## src/rtl/aura16_pkg.sv

```systemverilog
// rtl/aura16_pkg.sv - shared constants and FSM state type for the aura16 fetch path
package aura16_pkg;

  localparam int          DEPTH = 512;
  localparam int          AW    = 9;
  localparam logic [15:0] NOP   = 16'h0000;

  typedef enum logic [1:0] {
    ST_IDLE = 2'd0,
    ST_LOAD = 2'd1,
    ST_RUN  = 2'd2
  } fsm_state_t;

endpackage

```

## src/rtl/imem_fetch_ctrl.sv

```systemverilog
// rtl/imem_fetch_ctrl.sv - instruction memory loader and single-cycle fetch stage
module imem_fetch_ctrl #(
  parameter int          DEPTH = aura16_pkg::DEPTH,
  parameter int          AW    = aura16_pkg::AW,
  parameter logic [15:0] NOP   = aura16_pkg::NOP
) (
  input  logic        clk,
  input  logic        rst_n,
  input  logic        load_en,
  input  logic        run_en,
  input  logic        load_valid,
  input  logic [15:0] load_data,
  output logic        load_ready,
  input  logic        stall,
  input  logic        redirect_valid,
  input  logic [15:0] redirect_addr,
  output logic [15:0] mem_addr,
  output logic        mem_we,
  output logic [15:0] mem_wdata,
  input  logic [15:0] mem_rdata,
  output logic        if_valid,
  output logic [15:0] if_instr,
  output logic [15:0] if_pc,
  output logic [1:0]  state
);
  import aura16_pkg::*;

  fsm_state_t    cur_st;
  fsm_state_t    nxt_st;
  logic [AW-1:0] load_ptr;
  logic [15:0]   pc;
  logic          st_load;
  logic          st_run;
  logic          load_last;
  logic          load_exit;

  // Anything that is neither LOAD nor RUN behaves as IDLE, including the unused encoding.
  assign st_load   = (cur_st == ST_LOAD);
  assign st_run    = (cur_st == ST_RUN);
  assign load_last = (load_ptr == AW'(DEPTH - 1));
  assign load_exit = st_load && (!load_en || (load_valid && load_last));
  assign state     = cur_st;

  always_ff @(posedge clk) begin
    if (!rst_n) begin
      cur_st <= ST_IDLE;
    end else begin
      cur_st <= nxt_st;
    end
  end

  always_comb begin
    nxt_st     = cur_st;
    load_ready = 1'b0;
    mem_we     = 1'b0;
    mem_addr   = pc;
    mem_wdata  = load_data;
    case (cur_st)
      ST_LOAD: begin
        // Gated by rst_n so a reset landing mid-load never commits a write.
        load_ready = rst_n;
        mem_we     = rst_n && load_valid;
        mem_addr   = {{(16 - AW){1'b0}}, load_ptr};
        if (load_exit) nxt_st = ST_IDLE;
      end
      ST_RUN: begin
        if (load_en) nxt_st = ST_IDLE;
      end
      default: begin
        if (load_en)     nxt_st = ST_LOAD;
        else if (run_en) nxt_st = ST_RUN;
        else             nxt_st = ST_IDLE;
      end
    endcase
  end

  always_ff @(posedge clk) begin
    if (!rst_n) begin
      load_ptr <= '0;
      pc       <= 16'h0000;
      if_valid <= 1'b0;
      if_instr <= NOP;
      if_pc    <= 16'h0000;
    end else begin
      if (!st_load && !st_run && load_en) begin
        load_ptr <= '0;
      end else if (st_load && load_valid && !load_last) begin
        load_ptr <= load_ptr + 1'b1;
      end

      if (load_exit) pc <= 16'h0000;

      // Leaving RUN for a reload outranks redirect, which outranks stall.
      if (st_run) begin
        if (load_en) begin
          if_valid <= 1'b0;
          if_instr <= NOP;
        end else if (redirect_valid) begin
          pc       <= redirect_addr;
          if_valid <= 1'b0;
          if_instr <= NOP;
        end else if (!stall) begin
          if_instr <= mem_rdata;
          if_pc    <= pc;
          if_valid <= 1'b1;
          pc       <= pc + 16'd1;
        end
      end
    end
  end

endmodule
```

## config.mk

```make
export PLATFORM = ihp-sg13g2
export DESIGN_NAME = imem_fetch_ctrl
export DESIGN_NICKNAME = d
export VERILOG_FILES = /design/src/rtl/aura16_pkg.sv /design/src/rtl/imem_fetch_ctrl.sv
export SDC_FILE = /design/constraint.sdc
export NUM_CORES = 1
export LEC_CHECK = 0
export ABC_AREA = 1
export CAP_MARGIN = 20
export CORE_MARGIN = 20
export CORE_UTILIZATION = 40
export CTS_CLUSTER_DIAMETER = 200
export DETAILED_ROUTE_END_ITERATION = 6
export DONT_BUFFER_PORTS = 1
export PLACE_DENSITY = 0.55
export SYNTH_ARGS = -nofsm -noshare
export SYNTH_HDL_FRONTEND = slang
export SYNTH_SLANG_ARGS = --single-unit
```

## constraint.sdc

```tcl
create_clock -name clk -period 2 [get_ports clk]
set_input_delay 0.1 -clock clk [delete_from_list [all_inputs] [get_ports clk]]
set_output_delay 0.1 -clock clk [all_outputs]
set_load 0.03 [all_outputs]
```

==> results.md, run 1 <==
Timing:
- The worst path in the final design needs a cycle of 1799 ps, including I/O delays and setup.
- Dividing the final minimum period by the clock period gives 0.8993.
- The number of max-fanout violations in the final report is 1.
- Setup repair after global routing left no endpoint under its margin.
- Summed over all failing endpoints, the final setup total negative slack is 0 ps.
- The clock tree skew after final layout is 7.379 ps.
- The max-slew violation count is 0.
- The final hold violation count came to 0.
- Timing would allow up to 556.0 MHz.
- The final number of setup-violating endpoints is 0.
- The headroom to the max-slew limit is 0.8399.
- The slew of the pin with the lowest slew margin is 401.5 ps.

CTS:
- The clock latency at the later pin of the worst-skew pair is 330 ps.
- The TritonCTS clock tree is done.
- The number of buffers created by CTS is 17.
- Counting along the longest clock path gives a buffer depth of 2.
- The root buffer cell is buf_4.
- The count of clock tree sinks is 60.
- Clock-pin slew was measured on the worst setup and hold paths at approximately 30 ps.
- The H-tree generated during clock tree synthesis spans 4 levels.

Floorplanning:
- The starting density of the core is 0.4135.
- The floorplan step defined a core boundary enclosing 14,060 um^2.
- The flow inserted 0 tap cells.
- In this run the core area contains 31 standard-cell rows.
- The chip width is 160.6 um.
- The floorplan step set the die height to 160.6 um.
- The boundary pin count is 124.
- The die covers 25,780 um^2.

Worst setup path:
- Data on the critical path is required at its endpoint by 2210 ps.
- The reg2reg setup slack is 200 ps.
- The stage delay of the slowest cell on the critical path is ~400 ps.
- The kind of capture point of the worst setup path is a flop.
- The critical path is of the flop to flop type.
- The gate family responsible for the most delay along the worst path is simple AND/OR/NAND/NOR gates.
- The worst setup path is launched from a flop.
- The slowest stage of the critical path belongs to the cell dlygate4sd3_1.
- In this run the worst path has a maximum fanout of 4.
- The signal on the critical path passes through nand2_2, nor3_2, nand4_1, nor3_2, nand3_1, nor2_1, nor2_1, a221oi_1, dlygate4sd3_1, nor3_1.
- The depth of the worst register-to-register path is 10.
- Counting buffers and inverters, the worst setup path is 10 cells deep.
- The data arrival at the endpoint of the critical path is about 2000 ps.
- The number of buffers and inverters on the critical path is 1.

Route:
- In this run the remaining antenna-violating nets after routing total 0.
- Dividing the detail-routed via count by the number of cells gives 5.709.
- After detailed routing, the number of remaining DRC violations is 0.
- The detailed-route wire length is ~13,000 um.
- Before antenna repair, the detailed router went through 4 iterations.
- Dividing the detail-routed wire length by the instance count gives 24.89 um.
- The detailed router finished its first iteration with 132 violations.
- The vias after detailed routing is 2,986.

Outcome:
- The checks that failed: fanout limit.
- The flow ran to the end, but the final reports show violations.

Synthesis:
- The flop and latch count out of synthesis is 60.
- The count of different cell masters after synthesis is 29.
- The area share of the leading cell type in the synthesized netlist is 0.5055.
- The largest total area in the synthesized netlist belongs to dfrbpq_1.
- The cell area that synthesis handed to floorplanning was slightly below 6000 um^2.
- By area the synthesized netlist is led by dfrbpq_1 (51%), a21oi_1 (7.2%), nand2_1 (7.1%), nor2_1 (5.7%), o21ai_1 (5.6%).
- The instance count of the mapped netlist is 402.
- The share of the Yosys chip area taken by registers is 0.5055.
- For this run, the number of Yosys warnings is 1.
- The most common flop cell mapped by yosys is dfrbpq_1.
- The synthesized area divided by synthesized cell count is 14.47 um^2.

Hold path:
- Along the worst hold path, the cell count comes to 3.
- The path class of the tightest hold or removal check is input port to flop.

Pwr:
- Summing internal, switching and leakage power gives 0.002781 W.
- The worst voltage drop across the vdd grid is 6.099 mV.
- The standby leakage power is approximately 460 nW.
- The cell area power density is approximately 380 nW/um^2.

Layout:
- Of the cells placed in the final design, the portion with a size suffix greater than 1 is 0.05927.
- For this run, the post-layout net count is between 500 and 600.
- The library cells used most frequently in the layout, excluding fill and tap cells, are dfrbpq_1 (60), tiehi (60), nand2_1 (57).
- The share of the core filled with cells is 0.5157.
- Summing all non-filler instances in the final layout gives an area of 7252 um^2.
- The number of diodes is 0.
- The relative area change from synthesis to final layout is 24.71%.

Placement:
- The placed wire-length estimate after detailed placement is ~10000 um.
- The number of I/O port buffers is 0.
- Summing all placed instances gives a cell area of 6176 um^2.
- At the end of routability-driven placement, the weighted congestion stood at 0.5358.

Global route:
- The number of global-route vias before repair is 2,954.
- The first global-routing pass estimated 19,940 um of wire.
- The initial antenna violation count is 0.
- The largest net degree at the start of global routing is 21.
- Summed over all layers, the global routing overflow is 0.
- In the global route stage, overall resource usage came out at 0.06918.

Job:
- The total of max-cap violations is 0.
per-stage QoR:
stage               hold slack, ps  setup WS [ps]  instances
global route                 15.89          41.20        523
finish                       8.089          201.4        523
detailed placement           200.1          468.9        457
CTS                          2.926          210.7        515
global placement             200.1          510.4        457
floorplan                    205.1          541.2        461
area by class of cell:
| cell class | count | area [um^2] |
|---|---|---|
| clock inverters | 4 | 21.77 |
| flip-flops and latches | 60 | 2939 |
| inverters | 45 | 252.2 |
| clock buffers | 17 | 391.9 |
| repair buffers | 75 | 883.6 |
| fillers | 841 | 6809 |
| tie cells | 60 | 435.5 |
| multi-input cells | 262 | 2328 |
sequential cells by signal, indices dropped and copies added (netlist names):
| signal | cells |
|---|---|
| if_valid | 1 |
| if_instr | 16 |
| load_ptr | 9 |
| state | 2 |
| pc | 16 |
| if_pc | 16 |
worst paths after layout:
path	start	to
max	pc[0]	pc[11]
max reg2reg	pc[0]	pc[11]
min reg2reg	pc[15]	pc[15]
min	redirect_addr[12]	pc[12]
synth_stat cells, types with 2 or more instances:
master    count
dfrbpq_1     60
nand2_1      57
a21oi_1      46
nor2_1       46
inv_1        41
o21ai_1      36
buf_1        30
a22oi_1      17
nor3_1       15
nand3_1      11
nand2b_1      6
a221oi_1      5
inv_2         4
nor2b_1       4
a21o_1        3
nand2_2       3
nor3_2        3
buf_8         2
nand4_1       2
xnor2_1       2
repair_timing:
item                                   4_1_cts  5_1_grt
endpoints found under the hold margin       50        0
hold buffers                                37        0
setup endpoints to repair                    0        1
gates resized for setup                      0        0
setup buffers                                0        4
layer usage:
| metal | share of wire | up-vias | track usage | routed length (um) |
|---|---|---|---|---|
| Metal1 | - | 1552 | - | - |
| Metal2 | 0.50 | 1372 | 0.1623 | 6495 |
| Metal3 | 0.48 | 62 | 0.1176 | 6245 |
| Metal4 | 0.021 | 0 | 0.002110 | 276 |
| Metal5 | 0 | - | 0 | 0 |
power breakdown:
group / switching, W / total (W) / internal (W)
Combinational: 0.0000946 / 0.000160 / 0.0000651
Sequential: 0.0000173 / 0.00166 / 0.00164
Clock: 0.000352 / 0.000959 / 0.000607
cells by family (layout without fill, tap and decap cells):
group                  after synthesis  in the layout  share of synthesized area
other                                1             60                   0.001248
XOR/XNOR                             2              2                   0.004993
buffers and inverters               79            141                    0.09299
AO/OA/AOI/OAI                      108            108                     0.1812
flip-flops                          60             60                     0.5055
AND/OR/NAND/NOR                    152            152                     0.2141
worst min-delay path, stage by stage:
cell and delay (ps):
o21ai_1 70, nand2b_1 70, a21oi_1 60
Power figures use the tool's default switching activity.
==> run 2, diff against run 1 <==
- clock period: 2 -> 2.2 ns (I/O delays scaled with it)
==> run 2 against run 1 <==
The flow still finishes with violations (fanout limit). Non-clock buffer count decreased by 8. Via count is 2.5% lower. Hold slack gained 5.9 ps. Clock-buffer cell count did not move. Clock power is 9.3% lower. Routed wire length shrank 0.86%. Critical path type unchanged. Largest cell class unchanged. Largest power group unchanged.
==> results.md, run 2 (synthesized netlist as in run 1, its figures left out) <==
Layout:
- Summing all flip-flop and latch instances after layout gives 2939 um^2.
- The finished layout holds 515 standard cells, fillers aside.
- The largest registers in the layout are if_instr: 16 flops, if_pc: 16 flops, pc: 16 flops.
- The filler cells instantiated in the layout total 817.
- The share of post-route cells with drive strength above 1 is 0.05825.
- The number of antenna diodes in the final layout is 0.
- In the layout the commonest cells are dfrbpq_1 (60), tiehi (60), nand2_1 (57).
- The relative area change from synthesis to final layout is 23.84%.
- The number of nets in the finished design is about 570.
- At the end of the flow the core is filled with cells to 0.5121.
- The multi-input combinational cells in the finished layout cover a total of 2328 um^2.

Worst setup path:
- The last element of the critical path is pc[11].
- The reg2reg setup slack is 220 ps.
- The worst setup path is launched from a flop.
- The critical path startpoint is pc[1].
- The endpoint identified for the worst register-to-register timing path is pc[11].
- The kind of critical path is flop to flop.
- The startpoint of the worst register-to-register path is pc[1].
- STA classifies the critical path endpoint as a flop.
- For the worst setup path, the data arrival time is about 2200 ps.
- The critical path data required time is between 2000 and 2500 ps.
- The biggest fanout along the worst timing path is 5.
- The depth of the worst register-to-register path is 10.

Floorplanning:
- The floorplan step defined a die boundary enclosing 25,780 um^2.
- The floorplan step defined a core boundary enclosing approximately 14,000 um^2.
- In this run the vertical extent of the chip is ~160 um.
- The tap cell instance count is 0.
- Row generation in the floorplan step produced 31 rows.
- The die is approximately 160 um wide.
- The starting density of the core is 0.4135.
- During I/O placement, the number of pins put on the boundary was about 120.

CTS:
- The number of gates given a new drive strength after cts is 0.
- For the worst-skew pair, the clock arrives at the later sink with an insertion delay of between 300 and 400 ps.
- The root buffer cell is buf_4.
- The H-tree generated during clock tree synthesis spans 4 levels.
- TritonCTS created 17 clock buffers.
- The clock passes through at most 2 buffers.
- The count of clock tree sinks is 60.
- The TritonCTS clock tree is done.
- The clock transition at the registers of the reported paths is 30 ps.

Route:
- In the routed design, unresolved DRC markers number 0.
- The count of nets left with antenna violations once routing finished came out at 0.
- The DRC marker count from the first detailed-route iteration is between 80 and 90.
- The count of TritonRoute iterations in the first routing pass is 4.
- The detailed-route wire length is 12,900 um.
- The vias after detailed routing is 2,912.
- Dividing the detail-routed via count by the number of cells gives 5.654.
- Dividing the detail-routed wire length by the instance count gives roughly 25 um.

Timing:
- The max-slew violation count is 0.
- Dividing the final minimum period by the clock period gives 0.8996.
- The final hold violation count is 0.
- The summed negative setup slack over all endpoints is 0 ps.
- The final number of setup-violating endpoints is 0.
- In this run the tightest slew margin relative to its limit is 0.8229.
- Hold is met by roughly 14 ps.
- The slew of the pin with the lowest slew margin is between 400 and 500 ps.
- Setup repair after global routing left no endpoint under its margin.
- The number of max-fanout violations in the final report came to 1.
- On the final layout, the worst clock skew is 6.763 ps.
- The maximum frequency from static timing analysis is 505.3 MHz.
- For the finished layout, the period the worst path requires is approximately 2000 ps.

Placement:
- The global placer's final weighted congestion is 0.5361.
- The total instance count after detailed placement is 453.
- The placed wire-length estimate after detailed placement is about 10000 um.
- During placement, the flow inserted port buffers numbering 0.

Pwr:
- The share of total power dissipated in combinational logic is 0.057.
- The standby leakage power is 460.4 nW.
- For this design the total switching power over the nets is 0.0004184 W.
- The net switching share of the total power is 0.1657.
- The worst voltage drop across the vdd grid is 3.904 mV.
- The clock group share of total power is 0.344.
- The cell area power density is 350.6 nW/um^2.
- Of the total power, registers draw 0.599.
- The overall power after layout is roughly 0.0025 W.
- Internal power comes to 0.002106 W.

Global route:
- The remaining global-route overflow is 0.
- Across every metal layer, demand over resource in global routing totals 0.06926.
- The number of global-route vias before repair is 3,057.
- The largest net degree at the start of global routing is 21.
- The global-route wire length before repair is 20,030 um.
- The initial antenna violation count came to 0.

Hold path:
- The type of the worst min-delay path is input port to flop.

Outcome:
- The flow ran to the end, but the final reports show violations.
- The final reports fail on fanout limit.

Job:
- The total of max-cap violations is 0.
==> run 2: cell count changes in the layout (fill, tap and decap cells not counted) <==
cell           previous run  this run
buf_2                     2         1
dlygate4sd3_1            37        38
buf_1                    36        28
==> run 2: routing by layer <==
metal	routed length [um]	track usage	up-vias
Metal2	6687	0.1656	1314
Metal5	0	0	-
Metal1	-	-	1535
Metal3	6011	0.1158	63
Metal4	204	0.001406	0
==> run 2: what timing repair did <==
action,4_1_cts,5_1_grt
setup buffers,0,0
hold buffers,38,0
hold endpoints to repair,49,0
endpoints found under the setup margin,0,0
==> run 2: power groups by stage <==
stage | Combinational [W] | Sequential (W) | Clock (W)
finish | 0.000144 | 0.00151 | 0.000870
global route | 0.000160 | 0.00151 | 0.000933
CTS | 0.000141 | 0.00151 | 0.000891
detailed placement | 0.0000958 | 0.00153 | 0
global placement | 0.0000960 | 0.00153 | 0
floorplan | 0.000101 | 0.00152 | 0
==> run 2: worst max-delay path, cell delays in order (launching register included) <==
cell	delay (ps)
dfrbpq_1	210
nand2_2	100
nor3_2	140
nand4_1	300
nor3_2	160
nand3_1	210
nor2_1	120
nor2_1	70
a221oi_1	120
dlygate4sd3_1	400
nor3_1	30
==> run 2: how the worst min path moves through the flow <==
stage	cells after the start	to	slack [ps]	startpoint
after floorplan	2	if_instr[11]	220	mem_rdata[11]
after global placement	2	if_pc[1]	210	rst_n
after detailed placement	2	if_pc[1]	220	rst_n
after global routing	4	pc[15]	20	redirect_addr[15]
after CTS	4	pc[15]	5	redirect_addr[15]
final	4	pc[15]	10	redirect_addr[15]
==> run 2: area by class of cell <==
| type | count | share of cell area |
|---|---|---|
| timing repair buffer | 67 | 0.1156 |
| tie | 60 | 0.06047 |
| sequential | 60 | 0.4082 |
| multi-input combinational | 262 | 0.3233 |
| inverter | 45 | 0.03502 |
| clock buffer | 17 | 0.05442 |
| clock inverter | 4 | 0.003023 |
==> run 2: per-stage QoR <==
step           cell area [um^2]  worst slack (ps)
6_report                   7201             221.0
2_1_floorplan              6243             741.2
4_1_cts                    7180             264.0
5_1_grt                    7201             79.94
3_3_place_gp               6145             547.7
3_5_place_dp               6145             498.0
==> run 3, diff against run 2 <==
- ABC_AREA: 1 -> not set
- CORE_MARGIN: 20 -> not set
==> run 3 against run 2 <==
The flow finishes with violations (hold timing, fanout limit). Clock power up 2%. Sequential cell count unchanged. Critical path depth is 6 lower. Clock skew decreased by 4.4 ps. Design area is 2.4% higher. Via count up 6.1%. Highest routed layer unchanged.
==> results.md, run 3 <==
Outcome:
- The run finished, with violations left.
- The final reports fail on hold timing, fanout limit.

Worst setup path:
- The setup path with the least slack is of type flop to output pin.
- Along the worst path, the maximum fanout reaches 8.
- In this run the critical register-to-register path is captured at pc[1].
- The startpoint type of the worst setup path is a flop.
- The kind of capture point of the worst setup path is an output pin.
- The startpoint of the worst register-to-register path is state[0].
- The reg2reg setup slack is 680 ps.
- Measured in cells, the most critical reg-to-reg path has a length of 6.
- The last element of the critical path is mem_addr[1].
- For the worst setup path, the data arrival time is 1540 ps.
- The critical path startpoint is state[1].
- Data on the critical path is required at its endpoint by 2090 ps.

Layout:
- For this run, the share of the core covered by cells in the final layout is 0.4982.
- In the final layout, the registers with the most flip-flops are if_instr: 16 flops, if_pc: 16 flops, pc: 16 flops.
- The share of post-route cells with drive strength above 1 is 0.05169.
- The total of fill cells in the finished design is 903.
- The number of nets in the finished design is 556.
- The number of diodes is 0.
- The relative area change from synthesis to final layout is 22.15%.
- After routing the design area is between 7000 and 8000 um^2.
- The final instance count without filler cells is 503.
- The library cells used most frequently in the layout, excluding fill and tap cells, are dfrbpq_1 (60), tiehi (60), nor2_1 (46).

Timing:
- In the post-route analysis, the smallest setup slack over all paths is 548.6 ps.
- The share of the cycle needed by the critical path after routing is 0.7506.
- The final number of setup-violating endpoints is 0.
- The clock tree skew after final layout is 2.401 ps.
- The final hold violation count was 1.
- The headroom to the max-slew limit is 0.8532.
- The slew of the pin with the lowest slew margin is about 370 ps.
- The number of max-fanout violations in the final report is 1.
- Final hold analysis gives a worst-case slack of -1.122 ps.
- Setup repair after global routing left no endpoint under its margin.
- The summed negative setup slack over all endpoints is 0 ps.
- The smallest clock period supported by the final layout is computed as 1651 ps.
- The max-slew violation count was 0.
- The maximum frequency from static timing analysis is 605.5 MHz.

Pwr:
- The worst voltage drop across the vdd grid is 6.212 mV.
- In this run the static leakage power is 492.9 nW.
- The cell area power density is roughly 340 nW/um^2.

Floorplanning:
- The die height is about 160 um.
- The core outline area is 14,810 um^2.
- The placement row count is 32.
- The die covers ~25,000 um^2.
- The tap cell instance count is 0.
- The starting density of the core is 0.4078.
- The chip width is between 150 and 200 um.
- For this design the top-level I/O count stands at 124.

Synthesis:
- The instance count of the mapped netlist is approximately 400.
- For this run, the register share of the synthesized area comes to 0.4869.
- The largest total area in the synthesized netlist belongs to dfrbpq_1.
- The synthesized netlist contains 34 unique library cells.
- Ranked by total cell area, the synthesized netlist is headed by dfrbpq_1 (49%), o21ai_1 (6.0%), nor2_1 (5.5%), a22oi_1 (5.2%), a21oi_1 (5.0%).
- The area share of the leading cell type in the synthesized netlist is 0.4869.
- For this run, the number of Yosys warnings is 1.
- The synthesized area divided by synthesized cell count is about 15 um^2.
- The most frequent cell after synthesis is dfrbpq_1.
- The commonest cells after synthesis are dfrbpq_1 (60), nor2_1 (46), nand2_1 (40), o21ai_1 (40), a21oi_1 (33).
- Counting flops and latches in the post-synthesis netlist gives 60.
- The most common flop cell mapped by yosys is dfrbpq_1.
- In this run the cell area of the synthesized design comes to 6038 um^2.

Route:
- Using the TritonRoute via totals, the vias-per-cell ratio works out to 6.145.
- The number of nets with antenna violations after detailed routing is 0.
- The average wire per standard cell is 30.50 um.
- Across all layers, the routed design uses 3,091 vias.
- The first detailed-routing pass ran for 4 iterations.
- In this run, the number of DRC markers left after iteration 0 of detailed routing was ~200.
- For this run, design rule violations remaining after detail routing come to 0.
- For this block, the routed nets add up to 15,340 um of wire.

Global route:
- The global-route wire length before repair is between 20,000 and 25,000 um.
- For this run, global-route usage on Metal3 was measured as 0.1332.
- The most used routing layer is Metal2.
- The remaining global-route overflow is 0.
- The initial antenna violation count is 0.
- For this run, global-route usage on Metal4 was measured as 0.0003678.
- Across every metal layer, demand over resource in global routing totals 0.08249.
- The largest net degree at the start of global routing is 18.
- For this run, global-route usage on Metal2 was measured as 0.2042.
- The number of global-route vias before repair is 3,172.

Hold path:
- The min-delay analysis places its worst path in the category input port to flop.

CTS:
- TritonCTS created 17 clock buffers.
- The maximum level of the CTS H-tree is 4.
- The clock latency at the later pin of the worst-skew pair is 330 ps.
- After clock tree synthesis, the clock-pin slew on the worst setup and hold paths is 30 ps.
- The number of gates given a new drive strength after cts is 0.
- The root buffer cell is buf_4.
- The count of clock tree sinks is 60.
- TritonCTS built the clock tree.
- The maximum buffer depth of the clock tree is 2.

Placement:
- Prior to clock tree synthesis, the placed netlist has a worst setup slack of 710.3 ps.
- The area after detailed placement is 6305 um^2.
- The number of I/O port buffers is 0.
- Once placement completed, the tool counted placed cells totaling 439.
- Routability-driven placement finished with a final weighted congestion of 0.4891.
- The placed wire-length estimate after detailed placement is between 10,000 and 15,000 um.

Job:
- The total of max-cap violations is 0.
## run 3: kinds of logic (layout without fill, tap and decap cells)
kind of cell    count (synthesis)  count (layout)  share of synthesized area
compound gates                106             106                     0.1711
xor+xnor                        8               8                    0.01923
simple gates                  162             162                     0.2362
buf+inv                        53             101                    0.06702
flops                          60              60                     0.4869
other cells                     1              60                   0.001202
mux                             6               6                    0.01833
## run 3: per-stage QoR
stage	power, W	hold WS, ps
final	0.002520	-1.122
after global routing	0.002599	7.767
after CTS	0.002527	0.3271
after detailed placement	0.001594	190.9
after global placement	0.001594	188.5
after floorplan	0.001601	215.8
## run 3: where the power goes
group	switching (W)	internal (W)	total, W
Sequential	0.0000106	0.00148	0.00150
Clock	0.000332	0.000552	0.000884
Combinational	0.0000780	0.0000623	0.000140
## run 3: repair_timing
action | CTS | global route
hold endpoints to repair | 53 | 3
hold buffers | 35 | 3
setup buffers | 0 | 0
## run 3: critical path: stages, from the launching register on
cell and delay [ps]:
dfrbpq_1 330, nand2b_1 140, buf_1 220, buf_1 230, mux2_1 300
## run 3: how the worst min path moves through the flow
stage,startpoint,to,depth (start not counted)
after floorplan,redirect_addr[15],pc[15],2
after global placement,load_en,state[1],1
after detailed placement,load_en,state[1],1
after CTS,redirect_valid,pc[1],3
after global routing,redirect_addr[12],pc[12],3
final,redirect_valid,pc[3],3
## run 3: cell type report
class,count,area (um^2),area share
multi-input combinational,282,2687,0.3643
sequential,60,2939,0.3985
inverter,14,76.20,0.01033
timing repair buffer,66,823.7,0.1117
clock inverter,4,21.77,0.002952
tie,60,435.5,0.05904
clock buffer,17,391.9,0.05314
## run 3: metal layers
layer | vias up | routed length, um
Metal5 | - | 0
Metal3 | 67 | 6978
Metal4 | 0 | 393
Metal1 | 1573 | -
Metal2 | 1451 | 7969
